--- src/rtl/mips_pkg.sv ---
// Shared definitions for the MIPS front-end blocks.
//   WORD_W        datapath / address width
//   INST_BYTES    bytes per instruction word (PC stride)
//   RESET_PC_DEF  default first fetch address
//   NOP           all-zero instruction word, also used as the FIFO reset value
package mips_pkg;

    localparam int WORD_W     = 32;
    localparam int INST_BYTES = 4;

    localparam logic [WORD_W-1:0] RESET_PC_DEF = 32'h0000_0000;
    localparam logic [WORD_W-1:0] NOP          = 32'h0000_0000;

    typedef enum logic {
        ST_BOOT = 1'b0,
        ST_RUN  = 1'b1
    } fetch_state_e;

    // Instruction addresses are always word aligned; the low two bits are dropped.
    function automatic logic [WORD_W-1:0] align_word(input logic [WORD_W-1:0] addr);
        return {addr[WORD_W-1:2], 2'b00};
    endfunction

endpackage

--- src/rtl/inst_fetch_queue_if.sv ---
// Bus bundle between the fetch queue, instruction memory and decode.
//   imem_req_valid/addr/ready   fetch request handshake (fetch -> memory)
//   imem_resp_valid/data        in-order instruction responses (memory -> fetch)
//   out_valid/inst/pcplus4      head instruction presented to decode
//   out_ready                   decode consumes the head (IF/ID write enable)
// master: the fetch queue side; slave: memory + decode side.
interface inst_fetch_queue_if;
    import mips_pkg::*;

    logic              imem_req_valid;
    logic [WORD_W-1:0] imem_req_addr;
    logic              imem_req_ready;
    logic              imem_resp_valid;
    logic [WORD_W-1:0] imem_resp_data;
    logic              out_valid;
    logic [WORD_W-1:0] out_inst;
    logic [WORD_W-1:0] out_pcplus4;
    logic              out_ready;

    modport master (
        output imem_req_valid, imem_req_addr,
        input  imem_req_ready,
        input  imem_resp_valid, imem_resp_data,
        output out_valid, out_inst, out_pcplus4,
        input  out_ready
    );

    modport slave (
        input  imem_req_valid, imem_req_addr,
        output imem_req_ready,
        output imem_resp_valid, imem_resp_data,
        input  out_valid, out_inst, out_pcplus4,
        output out_ready
    );

endinterface

--- src/rtl/inst_fetch_queue_sync_fifo.sv ---
// Synchronous FIFO with flush, no bypass: a push is visible at the head
// one cycle later at the earliest.
//   clk, rst        clock, asynchronous active-high reset
//   push, push_data write an entry
//   pop             drop the head entry
//   flush           empty the FIFO; wins over push and pop
//   count           number of valid entries
//   head            entry at the head (meaningful while count != 0)
// DEPTH must be a power of two (pointers wrap naturally) and at least 2.
module sync_fifo #(
    parameter int               WIDTH     = 32,
    parameter int               DEPTH     = 4,
    parameter logic [WIDTH-1:0] RESET_VAL = '0
) (
    input  logic                       clk,
    input  logic                       rst,
    input  logic                       push,
    input  logic [WIDTH-1:0]           push_data,
    input  logic                       pop,
    input  logic                       flush,
    output logic [$clog2(DEPTH+1)-1:0] count,
    output logic [WIDTH-1:0]           head
);

    localparam int AW = $clog2(DEPTH);
    localparam int CW = $clog2(DEPTH+1);

    logic [WIDTH-1:0] mem_q [DEPTH];
    logic [AW-1:0]    wr_ptr_q, wr_ptr_d;
    logic [AW-1:0]    rd_ptr_q, rd_ptr_d;
    logic [CW-1:0]    count_q, count_d;

    always_comb begin
        wr_ptr_d = wr_ptr_q;
        rd_ptr_d = rd_ptr_q;
        count_d  = count_q;
        if (flush) begin
            wr_ptr_d = '0;
            rd_ptr_d = '0;
            count_d  = '0;
        end else begin
            if (push) wr_ptr_d = wr_ptr_q + AW'(1);
            if (pop)  rd_ptr_d = rd_ptr_q + AW'(1);
            case ({push, pop})
                2'b10:   count_d = count_q + CW'(1);
                2'b01:   count_d = count_q - CW'(1);
                default: count_d = count_q;
            endcase
        end
    end

    always_ff @(posedge clk or posedge rst) begin
        if (rst) begin
            for (int i = 0; i < DEPTH; i++) mem_q[i] <= RESET_VAL;
            wr_ptr_q <= '0;
            rd_ptr_q <= '0;
            count_q  <= '0;
        end else begin
            if (push && !flush) mem_q[wr_ptr_q] <= push_data;
            wr_ptr_q <= wr_ptr_d;
            rd_ptr_q <= rd_ptr_d;
            count_q  <= count_d;
        end
    end

    assign count = count_q;
    assign head  = mem_q[rd_ptr_q];

    a_no_overflow: assert property (@(posedge clk) disable iff (rst)
        (push && !pop && !flush) |-> (count_q != CW'(DEPTH)));

    a_no_underflow: assert property (@(posedge clk) disable iff (rst)
        (pop && !flush) |-> (count_q != '0));

endmodule

--- src/rtl/inst_fetch_queue.sv ---
// Instruction-fetch front end feeding the IF/ID register.
// Owns the fetch PC, issues word requests to instruction memory, buffers the
// returned words and presents them with PC+4 to decode. A redirect from ID
// flushes the buffer and marks in-flight requests to be dropped on return.
//   clk, reset       clock, asynchronous active-high reset
//   redirect_valid   taken branch/jump from ID
//   redirect_pc      redirect target (low two bits ignored)
//   bus              memory request/response and decode handshake (master side)
//
// state   | meaning
// --------+----------------------------------------------------------
// ST_BOOT | single idle cycle after reset release, no requests
// ST_RUN  | normal fetching
module inst_fetch_queue
    import mips_pkg::*;
#(
    parameter int                DEPTH           = 4,
    parameter int                MAX_OUTSTANDING = 2,
    parameter logic [WORD_W-1:0] RESET_PC        = RESET_PC_DEF
) (
    input  logic               clk,
    input  logic               reset,
    input  logic               redirect_valid,
    input  logic [WORD_W-1:0]  redirect_pc,
    inst_fetch_queue_if.master bus
);

    localparam int CW = $clog2(DEPTH+1);
    localparam int OW = $clog2(MAX_OUTSTANDING+1);

    fetch_state_e      state_q, state_d;
    logic [WORD_W-1:0] fetch_pc_q, fetch_pc_d;
    logic [WORD_W-1:0] head_pc_q, head_pc_d;
    logic [OW-1:0]     outst_q, outst_d;
    logic [OW-1:0]     drop_q, drop_d;

    logic [CW-1:0]     fifo_count;
    logic [WORD_W-1:0] fifo_head;
    logic [WORD_W-1:0] redirect_tgt;
    logic              credit_ok;
    logic              req_valid;
    logic              req_fire;
    logic              resp;
    logic              push;
    logic              pop;

    assign redirect_tgt = align_word(redirect_pc);

    // Buffered plus in-flight words may never exceed the FIFO size, so every
    // accepted request is guaranteed a slot when its response returns.
    assign credit_ok = (32'(fifo_count) + 32'(outst_q)) < 32'(DEPTH);
    assign req_valid = (state_q == ST_RUN) && !redirect_valid && credit_ok
                       && (32'(outst_q) < 32'(MAX_OUTSTANDING));
    assign req_fire  = req_valid && bus.imem_req_ready;
    assign resp      = bus.imem_resp_valid;

    // Responses to requests issued before a redirect are discarded while
    // drop_q is non-zero; in-order return keeps them ahead of new ones.
    assign push = resp && (drop_q == '0) && !redirect_valid;
    assign pop  = (fifo_count != '0) && bus.out_ready && !redirect_valid;

    sync_fifo #(
        .WIDTH    (WORD_W),
        .DEPTH    (DEPTH),
        .RESET_VAL(NOP)
    ) u_fifo (
        .clk      (clk),
        .rst      (reset),
        .push     (push),
        .push_data(bus.imem_resp_data),
        .pop      (pop),
        .flush    (redirect_valid),
        .count    (fifo_count),
        .head     (fifo_head)
    );

    always_comb begin
        state_d = state_q;
        case (state_q)
            ST_BOOT: state_d = ST_RUN;
            ST_RUN:  state_d = ST_RUN;
        endcase
    end

    always_comb begin
        fetch_pc_d = fetch_pc_q;
        head_pc_d  = head_pc_q;
        outst_d    = outst_q + OW'(req_fire) - OW'(resp);
        drop_d     = drop_q;
        if (redirect_valid) begin
            // No request can fire in a redirect cycle, so outst_d is just
            // the old count less this cycle's response: all of it is stale.
            fetch_pc_d = redirect_tgt;
            head_pc_d  = redirect_tgt;
            drop_d     = outst_q - OW'(resp);
        end else begin
            if (pop)      head_pc_d  = head_pc_q + 32'(INST_BYTES);
            if (req_fire) fetch_pc_d = fetch_pc_q + 32'(INST_BYTES);
            if (resp && (drop_q != '0)) drop_d = drop_q - OW'(1);
        end
    end

    always_ff @(posedge clk or posedge reset) begin
        if (reset) begin
            state_q    <= ST_BOOT;
            fetch_pc_q <= RESET_PC;
            head_pc_q  <= RESET_PC;
            outst_q    <= '0;
            drop_q     <= '0;
        end else begin
            state_q    <= state_d;
            fetch_pc_q <= fetch_pc_d;
            head_pc_q  <= head_pc_d;
            outst_q    <= outst_d;
            drop_q     <= drop_d;
        end
    end

    assign bus.imem_req_valid = req_valid;
    assign bus.imem_req_addr  = fetch_pc_q;
    assign bus.out_valid      = (fifo_count != '0);
    assign bus.out_inst       = fifo_head;
    assign bus.out_pcplus4    = head_pc_q + 32'(INST_BYTES);

    a_resp_protocol: assert property (@(posedge clk) disable iff (reset)
        bus.imem_resp_valid |-> (outst_q != '0));

    a_outst_bound: assert property (@(posedge clk) disable iff (reset)
        32'(outst_q) <= 32'(MAX_OUTSTANDING));

endmodule

--- src/flat_wrapper.sv ---
// flat-port wrapper written by rule: the top's interface ports become plain ports
module inst_fetch_queue_flat import mips_pkg::*;
#(
    parameter int                DEPTH           = 4,
    parameter int                MAX_OUTSTANDING = 2,
    parameter logic [WORD_W-1:0] RESET_PC        = RESET_PC_DEF
)
  (clk, reset, redirect_valid, redirect_pc, bus_imem_req_valid, bus_imem_req_addr, bus_imem_req_ready, bus_imem_resp_valid, bus_imem_resp_data, bus_out_valid, bus_out_inst, bus_out_pcplus4, bus_out_ready);
  inst_fetch_queue_if bus_i ();
  input  logic clk;
  input  logic reset;
  input  logic redirect_valid;
  input  logic [WORD_W-1:0] redirect_pc;
  output wire logic [$bits(bus_i.imem_req_valid)-1:0] bus_imem_req_valid;
  output wire logic [$bits(bus_i.imem_req_addr)-1:0] bus_imem_req_addr;
  input wire logic [$bits(bus_i.imem_req_ready)-1:0] bus_imem_req_ready;
  input wire logic [$bits(bus_i.imem_resp_valid)-1:0] bus_imem_resp_valid;
  input wire logic [$bits(bus_i.imem_resp_data)-1:0] bus_imem_resp_data;
  output wire logic [$bits(bus_i.out_valid)-1:0] bus_out_valid;
  output wire logic [$bits(bus_i.out_inst)-1:0] bus_out_inst;
  output wire logic [$bits(bus_i.out_pcplus4)-1:0] bus_out_pcplus4;
  input wire logic [$bits(bus_i.out_ready)-1:0] bus_out_ready;
  assign bus_imem_req_valid = bus_i.imem_req_valid;
  assign bus_imem_req_addr = bus_i.imem_req_addr;
  assign bus_i.imem_req_ready = bus_imem_req_ready;
  assign bus_i.imem_resp_valid = bus_imem_resp_valid;
  assign bus_i.imem_resp_data = bus_imem_resp_data;
  assign bus_out_valid = bus_i.out_valid;
  assign bus_out_inst = bus_i.out_inst;
  assign bus_out_pcplus4 = bus_i.out_pcplus4;
  assign bus_i.out_ready = bus_out_ready;
  inst_fetch_queue #(.DEPTH(DEPTH), .MAX_OUTSTANDING(MAX_OUTSTANDING), .RESET_PC(RESET_PC)) u_core (.clk(clk), .reset(reset), .redirect_valid(redirect_valid), .redirect_pc(redirect_pc), .bus(bus_i));
endmodule
--- config.mk ---
export PLATFORM = asap7
export DESIGN_NAME = inst_fetch_queue_flat
export DESIGN_NICKNAME = d
export VERILOG_FILES = /design/src/rtl/mips_pkg.sv /design/src/rtl/inst_fetch_queue_if.sv /design/src/rtl/inst_fetch_queue_sync_fifo.sv /design/src/rtl/inst_fetch_queue.sv /design/src/flat_wrapper.sv
export SDC_FILE = /design/constraint.sdc
export NUM_CORES = 1
export LEC_CHECK = 0
export ABC_AREA = 1
export ABC_CLOCK_PERIOD_IN_PS = 1126
export CORE_UTILIZATION = 30
export CORNER = TC
export CTS_BUF_LIST = BUFx2_ASAP7_75t_R BUFx4_ASAP7_75t_R BUFx8_ASAP7_75t_R
export DETAILED_ROUTE_END_ITERATION = 7
export DONT_BUFFER_PORTS = 1
export REMOVE_ABC_BUFFERS = 1
export SYNTH_ARGS = -nofsm -noshare
export SYNTH_HDL_FRONTEND = slang
export SYNTH_HIERARCHICAL = 1
export SYNTH_MINIMUM_KEEP_SIZE = 0
export SYNTH_SLANG_ARGS = --single-unit
--- constraint.sdc ---
# times in ps, capacitances in fF
create_clock -name clk -period 1126 [get_ports clk]
set_clock_uncertainty 10 [all_clocks]
set_input_delay 225.2 -clock clk [delete_from_list [all_inputs] [get_ports clk]]
set_output_delay 225.2 -clock clk [all_outputs]
set_load 1 [all_outputs]
# After elaboration in Yosys (flattened, before gate mapping)
# Cells that the tools add are included.
[totals] register_bits=204 input_bits=70 out_inout_bits=98
[classes] add_sub_neg=11 order_cmp=5 eq_ne=2 mux=18 bitwise=2 n_reduce_logical=20
[ops] op="two-way mux 32 bit" n=7
[ops] op="bitwise mux 128 bit" n=1
[ops] op="adder 32 x 3 -> 32 bit (second input constant)" n=2
[ops] op="binary-select mux 32 bit (select 2 bit)" n=1
[ops] op="demux 32 bit (select 2 bit)" n=1
[ops] op="< comparator 32 x 3 -> 1 bit (second input constant)" n=1
[ops] op="two-way mux 2 bit" n=6
[ops] op="logical AND 1 bit" n=11
[ops] op="nonzero test 2 bit" n=5
[ops] op=">= comparator 3 bit (second input constant)" n=2
[ops] op="NOT 2 -> 3 bit" n=2
[ops] op="case mux 3 bit (2 select lines)" n=1
[ops] op="nonzero test 3 bit" n=2
[ops] op="adder 2 x 1 -> 2 bit (second input constant)" n=2
[ops] op="adder 3 x 2 -> 4 bit" n=1
[ops] op="subtractor 2 x 1 -> 2 bit" n=2
[ops] op="adder 3 x 1 -> 3 bit (second input constant)" n=1
[ops] op="< comparator 3 x 1 -> 1 bit (second input constant)" n=1
[ops] op="two-way mux 3 bit" n=1
[ops] op="subtractor 3 x 1 -> 3 bit (second input constant)" n=1
[ops] op="adder 2 x 1 -> 2 bit" n=1
[ops] op="equality test 2 x 1 -> 1 bit (second input constant)" n=1
[ops] op="equality test 2 bit (second input constant)" n=1
[ops] op="zero test 2 bit" n=1
[ops] op="other kinds (3)" n=3

# Depth between registers and ports, before layout
# Gate-level depths: netlist (run 1).
[depth] depth_word=7 ltp_mapped=10

# Cells and area by module
# Netlist (run 1), hierarchy kept.
[modules_own_cells] mod="sync_fifo" instances=1 cells_each=645 area_per_inst_um2=98.488
[modules_own_cells] mod="inst_fetch_queue" instances=1 cells_each=640 area_per_inst_um2=78.163

# Least setup slack after synthesis (run 1)
# OpenSTA, ideal clock, no wires.
[synth_path] path_type="input to output" from="input port redirect_valid" to="output port bus_imem_req_valid" arrival_ps=277.1 required_ps=890.8 setup_slack_ps=613.7 path_stages=3 n_path_buf=0 path_cell_list="NOR2x1 -> NAND3x1 -> NOR2x2"
[synth_via] elab_chain_len=4
[synth_lines] item="start, declared" line="flat_wrapper.sv:12" text="input logic redirect_valid;"
[synth_lines] item="zero test 1 bit" line="inst_fetch_queue.sv:52" text="assign req_valid = (state_q == ST_RUN) && !redirect_valid && credit_ok"
[synth_lines] item="logical AND 1 bit (2 in a row)" line="inst_fetch_queue.sv:52"
[synth_lines] item="logical AND 1 bit" line="inst_fetch_queue.sv:53" text="&& (32'(outst_q) < 32'(MAX_OUTSTANDING));"
[synth_lines] item="end, declared" line="flat_wrapper.sv:14" text="output wire logic [$bits(bus_i.imem_req_valid)-1:0] bus_imem_req_valid;"
# Every way passes these cells.

# Worst setup path after layout (run 1)
[layout_path] from="input port redirect_valid" to="register u_core/u_fifo/mem_q[52] (netlist name)"
[layout_via] elab_chain_len=3
[layout_lines] item="zero test 1 bit" line="inst_fetch_queue.sv:59" text="assign push = resp && (drop_q == '0) && !redirect_valid;"
[layout_lines] item="logical AND 1 bit" line="inst_fetch_queue.sv:59"
[layout_lines] item="net u_core.push" line="inst_fetch_queue.sv:44" text="logic push;"
[layout_lines] item="logical AND 1 bit" line="inst_fetch_queue_sync_fifo.sv:59" text="if (push && !flush) mem_q[wr_ptr_q] <= push_data;"
[layout_lines] item="end signal, assigned by index" line="inst_fetch_queue_sync_fifo.sv:59"
[layout_lines] item="end, declared" line="inst_fetch_queue_sync_fifo.sv:28" text="logic [WIDTH-1:0] mem_q [DEPTH];"
# The timed path passes the listed nets, and every way through them passes these cells.
# A chain may end at the register's enable or synchronous reset.

==> summary.txt, run 1 <==
Power and ir drop
  • Net Sw Power: between 200 and 250 µW
  • Clk pwr share: 0.222
  • P_int: 440 µW
  • Final Power: slightly below 700 µW
  • Comb pwr share: 0.335
  • Pwr dens: approximately 3600 nW/µm²
  • Peak supply drop: approximately 990 µV
  • Switching part of the total: 0.360
  • Leak: about 120 nW
  • Sequential Power Share: 0.443

Detailed routing
  • Via Count: 11500
  • WL/cell: ~2.4 µm
  • DRC errors left: 0
  • WL M4: approximately 400 µm
  • Routed WL: between 3000 and 4000 µm
  • DRT iter0 DRCs: ~230
  • Routed Antenna Nets: 0
  • Wire length on M3: approximately 1900 µm
  • WL M2: 1540 µm
  • Via density: around 7
  • Drt first pass iters: 3

STA
  • Final setup vio count: 0
  • Count of pins over their slew limit: 0
  • Final Hold Viols: 0
  • Worst Tran Pin Value: between 300 and 400 ps
  • Slew HR: 0.0501
  • Fmax: 1650 MHz
  • Unrepaired setup endpoints after global routing: false
  • Fin Setup TNS: 0 ps
  • Fin crit period: 607 ps
  • Post-route clock period utilization: 0.539
  • Fin Hold WS: roughly 57 ps
  • Fin worst setup slack: a little over 500 ps

Floorplan
  • Core area: slightly below 600 µm²
  • Die Y: 26.3 µm
  • Chip Width: around 26 µm
  • I/O Pins: 168
  • Initial Util: 0.304
  • Die Area: approximately 690 µm²
  • Row cnt: 89

Synthesis
  • Yosys warning total: 34
  • Largest family of logic cells by synthesized area: simple AND/OR/NAND/NOR gates
  • Synth area leaders: DFFASRHQNx1 43%, NOR2x1 12%, AO21x1 11%
  • Post-synth top area share: 0.429
  • Yosys reg bits: 200
  • Synth Area per Inst: 0.137 µm²
  • Unique masters post-synth: 32
  • Compound-Gate Fraction of Synth Area: 0.227
  • Post-synthesis adder-cell area fraction: 0
  • Post-synth top area cell: DFFASRHQNx1
  • XOR/XNOR share of the synthesized area: 0.0328
  • Syn Inst Count: between 1000 and 1500
  • Post-synthesis sequential area ratio: 0.429
  • Simple-Gate Fraction of Synth Area: 0.237
  • Cell Area, Synth: about 180 µm²

Place
  • I/O Buffers: 0
  • Gpl congestion: between 0.5 and 0.6
  • Placed cell areas: between 150 and 200 µm²
  • Setup WS pre-CTS: slightly below 500 ps
  • Post-detail-place hpwl: 2710 µm

Setup path
  • Critical Path Sink Type: register
  • Crit-path slowest cell: AND3x2
  • Worst Path Required: approximately 1200 ps
  • Critical path peak fanout: 43
  • Arr. time, crit path: approximately 660 ps
  • WP buf/inv: 3
  • Kind of cell adding the most delay to the critical path: simple AND/OR/NAND/NOR gates
  • Slowest stage delay, CP: approximately 90 ps
  • Cells along the critical path: INVx1 > AND3x1 > INVx3 > NOR2x2 > AND3x2 > BUFx3 > NOR2x1 > AO21x2
  • CP Launch Type: input pin
  • R2R Path Start: u_core/drop_q[0]$_DFFE_PP0P_
  • WS Path Type: in2reg
  • Crit. Startpoint: redirect_valid

Clock network
  • CTS H-tree lvls: 4
  • TritonCTS buffer count: 17
  • Reg clk slew, reported paths: 20 ps
  • # hold bufs at CTS: 0
  • CTS resizes: 0
  • Post-CTS setup buffer count: 0
  • Worst-Skew Late Latency: between 70 and 80 ps
  • Clock Sink Count: 200
  • Clock buffer depth: 2
  • Clock Root Buffer: BUFx8
  • CTS tree: built

Layout
  • Reg area: 75.8 µm²
  • Fillers: ~2700
  • # diodes: 0
  • Fraction of layout cells with a size suffix above 1: 0.155
  • Finished Cell Area: 190 µm²
  • Final layout net count: around 1500
  • Area of the multi-input gates: roughly 88 µm²
  • Area Overhead vs Synth: 7.68%

GRT
  • Total GRT Usage: 0.0686
  • M3 Usage GRT: 0.132
  • First-pass GRT wire length: about 6000 µm
  • M4 usage: 0.0336
  • Vias in the first global route: approximately 11000
  • Largest net degree at the start of global routing: between 80 and 90
  • Gr ovfl total: 0
  • GRT Max-Usage Layer: M2
  • M2 Usage GRT: 0.152

Status
  • Outcome: finished, final reports clean

Run
  • Max-cap violations: 0

Worst hold path
  • Hold Path Class: reg2reg
  • Min-Delay Startpoint: u_core/head_pc_q[3]$_DFFE_PP0P_
[sequential cells by signal, indices dropped and copies added, names as in the netlist]
signal                    flops
u_core/u_fifo/mem_q         128
u_core/bus.imem_req_addr     30
u_core/head_pc_q             30
u_core/u_fifo/count           3
u_core/drop_q                 2
u_core/outst_q                2
u_core/u_fifo/rd_ptr_q        2
u_core/u_fifo/wr_ptr_q        2
u_core/state_q                1
[cells by family after synthesis]
group	after synthesis
AO/OA/AOI/OAI	411
XOR/XNOR	36
buffers and inverters	177
flip-flops	200
other	3
AND/OR/NAND/NOR	458
[cell usage after synthesis (all sizes together)]
master,n
NOR3,3
XNOR2,10
AND3,15
OAI21,77
AO221,1
OR2,3
NAND3,10
TIELO,1
AOI21,27
AND4,1
OR3,7
DFFASRHQN,200
TIEHI,2
BUF,69
NOR2,242
NAND2,135
XOR2,26
AND2,42
OA21,17
INV,108
AO21,289
[metal layers]
metal | share of wire | vias to the layer above
M4 | 0.10 | 97
M5 | 0.028 | 4
M7 | 0 | -
M1 | - | 4260
M2 | 0.39 | 6543
M3 | 0.47 | 592
M6 | 0 | 0
[final timing paths]
path                                                  endpoint  slack, ps  cells past startpoint
max                        u_core/u_fifo/mem_q[52]$_DFFE_PP0P_        519                      8
min                            u_core/head_pc_q[3]$_DFFE_PP0P_         57                      1
max reg2reg                u_core/u_fifo/mem_q[52]$_DFFE_PP0P_        689                      8
min reg2reg                    u_core/head_pc_q[3]$_DFFE_PP0P_         57                      1
max in group asynchronous  u_core/u_fifo/mem_q[52]$_DFFE_PP0P_        744                      2
min in group asynchronous         u_core/drop_q[1]$_DFFE_PP0P_        141                      1
[layout by cell type (no fill, tap or decap), types with 13 or more instances in the layout]
cell type / n
AND2x2: 42
AO21x1: 230
AO21x2: 59
AOI21x1: 27
BUFx3: 13
BUFx8: 19
DFFASRHQNx1: 200
INVx1: 98
NAND2x1: 128
NOR2x1: 235
OA21x2: 17
OAI21x1: 77
TIEHIx1: 201
XOR2x2: 26
[metrics by stage]
step / instances / utilization
6_report: 1640 / 0.327
5_1_grt: 1640 / 0.327
4_1_cts: 1640 / 0.327
3_5_place_dp: 1609 / 0.316
3_3_place_gp: 1609 / 0.316
2_1_floorplan: 1418 / -
[layout make-up]
type                    instances  share of cell area
multi-input cells             905               0.462
flip-flops and latches        200               0.399
tie cells                     205              0.0471
well taps                     178              0.0273
inverters                     108              0.0259
clock buffers                  19              0.0175
clock inverters                12              0.0159
repair buffers                 13             0.00598
[power by group through the flow]
stage               registers (mW)  clock network, mW  logic (mW)
floorplan                    0.308                  0       0.204
global placement             0.309                  0       0.230
detailed placement           0.310                  0       0.231
CTS                          0.305              0.155       0.232
global route                 0.308              0.161       0.244
finish                       0.305              0.153       0.231
[worst reg2reg max path, delay by kind of cell (launching register included)]
kind,cells,stage delay [ps]
DFF,1,63
and+or+nand+nor,5,210
AOI/OAI and AO/OA,1,29
buffers and inverters,2,120
Note: power is estimated with default switching activity, not from simulation.
==> inputs of run 2 (changes only) <==
--- a/config.mk
+++ b/config.mk
@@ -6,7 +6,7 @@
 export NUM_CORES = 1
 export LEC_CHECK = 0
 export ABC_AREA = 1
-export ABC_CLOCK_PERIOD_IN_PS = 1126
+export ABC_CLOCK_PERIOD_IN_PS = 500
 export CORE_UTILIZATION = 30
 export CORNER = TC
 export CTS_BUF_LIST = BUFx2_ASAP7_75t_R BUFx4_ASAP7_75t_R BUFx8_ASAP7_75t_R
==> constraint.sdc (replaced) <==
# times in ps, capacitances in fF
create_clock -name clk -period 500 [get_ports clk]
set_clock_uncertainty 10 [all_clocks]
set_input_delay 100 -clock clk [delete_from_list [all_inputs] [get_ports clk]]
set_output_delay 100 -clock clk [all_outputs]
set_load 1 [all_outputs]
==> summary.txt, run 2 (same netlist as run 1, synthesis figures left out) <==
Floorplan
  • Die Y: about 26 µm
  • Initial Util: 0.304
  • Chip Width: roughly 26 µm
  • Core area: 581 µm²
  • Die Area: slightly below 700 µm²
  • Row cnt: 89
  • I/O Pins: between 150 and 200

Place
  • Gpl congestion: between 0.5 and 0.6
  • Setup WS pre-CTS: roughly 94 ps
  • Post-detail-place hpwl: roughly 2800 µm
  • I/O Buffers: 0
  • Cell total after placement: between 1500 and 2000
  • Placed cell areas: between 150 and 200 µm²

Detailed routing
  • Routed WL: ~3900 µm
  • WL M4: around 470 µm
  • Drt first pass iters: 3
  • WL M2: 1490 µm
  • Via density: between 7 and 8
  • WL/cell: roughly 2.4 µm
  • Wire length on M3: roughly 1800 µm
  • Via Count: 11500
  • DRC errors left: 0
  • Routed Antenna Nets: 0
  • DRT iter0 DRCs: 175

GRT
  • First-pass GRT wire length: between 5000 and 6000 µm
  • Total GRT Usage: 0.0686
  • Vias in the first global route: approximately 10000
  • Gr ovfl total: 0
  • Largest net degree at the start of global routing: 77

Layout
  • Final layout net count: between 1500 and 2000
  • Max reg flops: 128
  • Final core occ: 0.329
  • Biggest register: u_core/u_fifo/mem_q
  • Finished Cell Area: between 150 and 200 µm²
  • Area Overhead vs Synth: 8.16%
  • Most frequent cells in the layout: 235 x NOR2x1, 230 x AO21x1, 201 x TIEHIx1
  • # diodes: 0
  • Fillers: around 2700
  • Commonest non-fill, non-tap cell in the layout: NOR2x1
  • Fraction of layout cells with a size suffix above 1: 0.159
  • Finished Layout Cells: 1647

Clock network
  • CTS tree: built
  • CTS H-tree lvls: 4
  • Clock Root Buffer: BUFx8
  • Worst-Skew Late Latency: ~76 ps
  • Clock buffer depth: 2
  • TritonCTS buffer count: 17
  • CTS resizes: 0
  • Clock Sink Count: 200
  • Post-CTS setup buffer count: 0
  • Reg clk slew, reported paths: 21 ps
  • # hold bufs at CTS: 0

Setup path
  • Worst r2r path cells: 6
  • WS Path Type: reg2out
  • Slowest stage delay, CP: 85 ps
  • Crit. Startpoint: u_core/head_pc_q[2]$_DFFE_PP0P_
  • Crit-path slowest cell: DFFASRHQNx1
  • R2R Path Start: u_core/u_fifo/count[0]$_DFFE_PP0P_
  • Critical Path Sink Type: primary output
  • Cells along the critical path: NOR2x2 > NAND2x1 > NOR2x2 > NAND2x2 > NOR2x1 > XOR2x2 > INVx1
  • R2r setup slk: about 140 ps
  • Critical path peak fanout: 5
  • Arr. time, crit path: between 300 and 400 ps
  • CP Launch Type: register
  • Worst Path Required: 390 ps
  • CP dominant cell by count: NOR2x2

STA
  • Worst Tran Pin Value: roughly 210 ps
  • Slew HR: 0.330
  • Fmax: ~2200 MHz
  • Unrepaired setup endpoints after global routing: false
  • Final Hold Viols: 0
  • Final setup vio count: 0
  • Count of pins over their slew limit: 0
  • Fin crit period: 461 ps
  • Post-route clock period utilization: 0.923
  • Fin worst setup slack: about 39 ps

Power and ir drop
  • Final Power: 1.56 mW
  • Pwr dens: 8150 nW/µm²
  • Peak supply drop: approximately 2500 µV
  • Leak: 125 nW

Run
  • Max-cap violations: 0

Worst hold path
  • Hold Path Class: in2async

Status
  • Outcome: finished, final reports clean
==> run 2: changes by cell type in the layout (fill, tap and decap cells not counted), sizes merged <==
cell | previous run | this run
BUF | 32 | 38
INV | 112 | 114
CKINVDC | 8 | 7
==> run 2: critical path, delay by kind of cell, from the launching register on <==
family / cells / cell delay, ps
buffers and inverters: 1 / 11
XOR/XNOR: 1 / 39
AND/OR/NAND/NOR: 5 / 142
flip-flops: 1 / 85
==> run 2: final cells by class <==
| type | instances | area, µm² | share of cell area |
|---|---|---|---|
| multi-input cells | 905 | 87.8 | 0.460 |
| flip-flops and latches | 200 | 75.8 | 0.397 |
| tie cells | 205 | 8.97 | 0.0469 |
| well taps | 178 | 5.19 | 0.0272 |
| inverters | 108 | 4.93 | 0.0258 |
| clock buffers | 19 | 3.22 | 0.0169 |
| clock inverters | 13 | 2.99 | 0.0156 |
| repair buffers | 19 | 2.13 | 0.0111 |
==> run 2: path summary, 6_finish.rpt <==
path / endpoint
setup / recovery: bus_out_pcplus4[22]
hold / removal: u_core/u_fifo/count[0]$_DFFE_PP0P_
setup reg to reg: u_core/head_pc_q[3]$_DFFE_PP0P_
hold reg to reg: u_core/bus.imem_req_addr[3]$_DFFE_PP0P_
max in group asynchronous: u_core/u_fifo/mem_q[109]$_DFFE_PP0P_
min in group clk: u_core/u_fifo/mem_q[63]$_DFFE_PP0P_
==> run 2: metrics by stage <==
step	TNS (ps)	hold WS (ps)
global route	0	6.90
finish	0	8.60
global placement	0	57.1
floorplan	-7155	54.8
detailed placement	0	58.7
CTS	0	11.8
==> run 2: metal layers <==
metal,up-vias,GRT usage,part of all wire
M2,6566,0.149,0.38
M5,0,0.0174,0.025
M3,614,0.131,0.47
M7,-,0,0
M1,4272,-,-
M4,92,0.0408,0.12
M6,0,0,0
==> run 2: power by group <==
part	total (mW)	internal [mW]	switching (mW)	leakage, nW
logic	0.521	0.259	0.262	81.4
registers	0.686	0.585	0.101	37.4
clock network	0.351	0.146	0.205	6.70
==> inputs of run 3 (changes only) <==
--- a/config.mk
+++ b/config.mk
@@ -5,14 +5,15 @@
 export SDC_FILE = /design/constraint.sdc
 export NUM_CORES = 1
 export LEC_CHECK = 0
-export ABC_AREA = 1
 export ABC_CLOCK_PERIOD_IN_PS = 500
 export CORE_UTILIZATION = 30
 export CORNER = TC
 export CTS_BUF_LIST = BUFx2_ASAP7_75t_R BUFx4_ASAP7_75t_R BUFx8_ASAP7_75t_R
 export DETAILED_ROUTE_END_ITERATION = 7
 export DONT_BUFFER_PORTS = 1
+export PLACE_DENSITY = 0.57
 export REMOVE_ABC_BUFFERS = 1
+export SETUP_SLACK_MARGIN = 40.0
 export SYNTH_ARGS = -nofsm -noshare
 export SYNTH_HDL_FRONTEND = slang
 export SYNTH_HIERARCHICAL = 1
==> summary.txt, run 3 <==
Floorplan
  • Row cnt: a little under 90
  • I/O Pins: about 170
  • Initial Util: 0.304
  • Chip Width: 26.0 µm
  • Die Area: approximately 680 µm²
  • Core area: 570 µm²
  • Die Y: about 26 µm

STA
  • Worst Tran Pin Value: between 200 and 250 ps
  • Fin crit period: a little under 500 ps
  • Post-route clock period utilization: 0.962
  • Count of pins over their slew limit: 0
  • Final setup vio count: 0
  • Unrepaired setup endpoints after global routing: true
  • Final Hold Viols: 0
  • Slew HR: 0.287
  • Fmax: just over 2000 MHz

Detailed routing
  • Via density: 7.37
  • DRC errors left: 0
  • Wire length on M3: around 1800 µm
  • Drt first pass iters: 4
  • WL/cell: 2.57 µm
  • Via Count: roughly 11000
  • Routed WL: ~4000 µm
  • DRT iter0 DRCs: around 220
  • Top Metal Used: M6
  • Routed Antenna Nets: 0
  • WL M4: between 500 and 600 µm
  • WL M2: ~1500 µm

Setup path
  • R2R Path Start: u_core/bus.imem_req_addr[2]$_DFFE_PP0P_
  • R2R Path End: u_core/bus.imem_req_addr[30]$_DFFE_PP0P_
  • CP Launch Type: register
  • WS Path Type: reg2out
  • Arr. time, crit path: 371 ps
  • R2r setup slk: approximately 120 ps
  • Critical Path Sink Type: primary output
  • Worst Path Required: 390 ps
  • Critical path peak fanout: 5
  • Crit. Startpoint: u_core/head_pc_q[12]$_DFFE_PP0P_
  • Worst r2r path cells: 5
  • Crit path capture: bus_out_pcplus4[22]

Synthesis
  • Post-synthesis sequential area ratio: 0.438
  • Simple-Gate Fraction of Synth Area: 0.215
  • Cell with the most instances after synthesis: DFFASRHQNx1
  • XOR/XNOR share of the synthesized area: 0.0429
  • Post-synth top flop: DFFASRHQNx1
  • Cell Area, Synth: roughly 170 µm²
  • Synth Area per Inst: around 0.15 µm²
  • Post-synth top area share: 0.438
  • Post-synth top cells: 200 x DFFASRHQNx1, 176 x NAND2x1, 143 x OA21x2, 84 x INVx1, 68 x AO21x1
  • Largest family of logic cells by synthesized area: compound AO/OA/AOI/OAI gates
  • Compound-Gate Fraction of Synth Area: 0.227
  • Post-synthesis adder-cell area fraction: 0
  • Yosys warning total: 34
  • Syn Inst Count: 1173
  • Ys async rst share: 1.00
  • Yosys reg bits: 200
  • Post-synth top area cell: DFFASRHQNx1
  • Unique masters post-synth: 40
  • Synth area leaders: DFFASRHQNx1 44%, NAND2x1 8.9%, OA21x2 8.4%

Layout
  • Fraction of layout cells with a size suffix above 1: 0.315
  • Area of the multi-input gates: roughly 84 µm²
  • Reg area: 75.8 µm²
  • Max reg flops: 128
  • Finished Layout Cells: 1545
  • # diodes: 0
  • Fillers: between 2000 and 3000
  • Final layout net count: 1426
  • Biggest register: u_core/u_fifo/mem_q
  • Commonest non-fill, non-tap cell in the layout: TIEHIx1
  • Finished Cell Area: between 150 and 200 µm²
  • Area Overhead vs Synth: 8.77%
  • Most frequent cells in the layout: 201 x TIEHIx1, 200 x DFFASRHQNx1, 175 x NAND2x1

Power and ir drop
  • Leak: roughly 140 nW
  • Pwr dens: about 7200 nW/µm²
  • Peak supply drop: roughly 1900 µV

Clock network
  • Reg clk slew, reported paths: approximately 22 ps
  • Worst-Skew Late Latency: between 70 and 80 ps
  • TritonCTS buffer count: 17
  • Clock Root Buffer: BUFx8
  • CTS H-tree lvls: 4
  • Clock Sink Count: 200
  • Clock buffer depth: 2
  • CTS tree: built

Status
  • Outcome: finished, final reports clean

GRT
  • Gr ovfl total: 0
  • Total GRT Usage: 0.0711
  • First-pass GRT wire length: 5940 µm
  • Vias in the first global route: around 10000
  • Largest net degree at the start of global routing: 98

Run
  • Max-cap violations: 0

Place
  • Post-detail-place hpwl: around 2600 µm
  • Placed cell areas: 180 µm²
  • I/O Buffers: 0
  • Gpl congestion: 0.552
  • Cell total after placement: ~1500

Worst hold path
  • Hold Path Class: in2reg
==> run 3: repair_timing <==
item                       4_1_cts  5_1_grt
hold buffers                     0        0
pin swaps                        9        9
setup buffers                   22        3
gates resized for setup          7        4
setup endpoints to repair       53       30
==> run 3: area by class of cell <==
type | count | area share
well taps | 176 | 0.0273
inverters | 85 | 0.0204
tie cells | 205 | 0.0477
clock inverters | 14 | 0.0126
repair buffers | 51 | 0.0271
flip-flops and latches | 200 | 0.403
clock buffers | 18 | 0.0162
multi-input cells | 796 | 0.446
==> run 3: worst min-delay path by stage <==
stage	to	cells past startpoint	start
floorplan	u_core/u_fifo/mem_q[64]$_DFFE_PP0P_	2	u_core/u_fifo/mem_q[64]$_DFFE_PP0P_
global placement	u_core/u_fifo/mem_q[73]$_DFFE_PP0P_	2	u_core/u_fifo/mem_q[73]$_DFFE_PP0P_
detailed placement	u_core/u_fifo/mem_q[73]$_DFFE_PP0P_	2	u_core/u_fifo/mem_q[73]$_DFFE_PP0P_
CTS	u_core/head_pc_q[19]$_DFFE_PP0P_	1	redirect_valid
global route	u_core/head_pc_q[19]$_DFFE_PP0P_	1	redirect_valid
finish	u_core/head_pc_q[19]$_DFFE_PP0P_	1	redirect_valid
==> run 3: power by group <==
part | internal (mW) | switching, mW | total [mW]
Sequential | 0.535 | 0.0749 | 0.610
Clock | 0.137 | 0.197 | 0.333
Combinational | 0.216 | 0.204 | 0.420
==> run 3: logic make-up after synthesis <==
family,after synthesis
AOI/OAI and AO/OA,346
xor gates and xnor gates,46
buffers and inverters,174
DFF,200
other,3
and+or+nand+nor,404
==> run 3: layer usage <==
metal / GRT usage / vias up
M1: - / 4133
M2: 0.155 / 6567
M3: 0.133 / 604
M4: 0.0476 / 80
M5: 0.0150 / 2
M6: 0 / 0
M7: 0 / -
==> run 3: critical path: stages (launching register included) <==
cell         delay, ps
DFFASRHQNx1         64
OR4x1               50
OR3x1               43
OR3x2               50
BUFx3               25
OR3x1               28
XOR2x2              39
==> run 3: through the flow <==
stage	power, mW	TNS, ps	setup WS, ps	hold slack [ps]	util
finish	1.36	0	18.8	13.1	0.330
global route	1.42	0	3.79	5.51	0.330
CTS	1.38	0	15.3	9.16	0.330
detailed placement	1.04	0	53.9	59.0	0.316
global placement	1.04	0	54.2	59.1	0.316
floorplan	0.983	-34240	-286	57.6	-
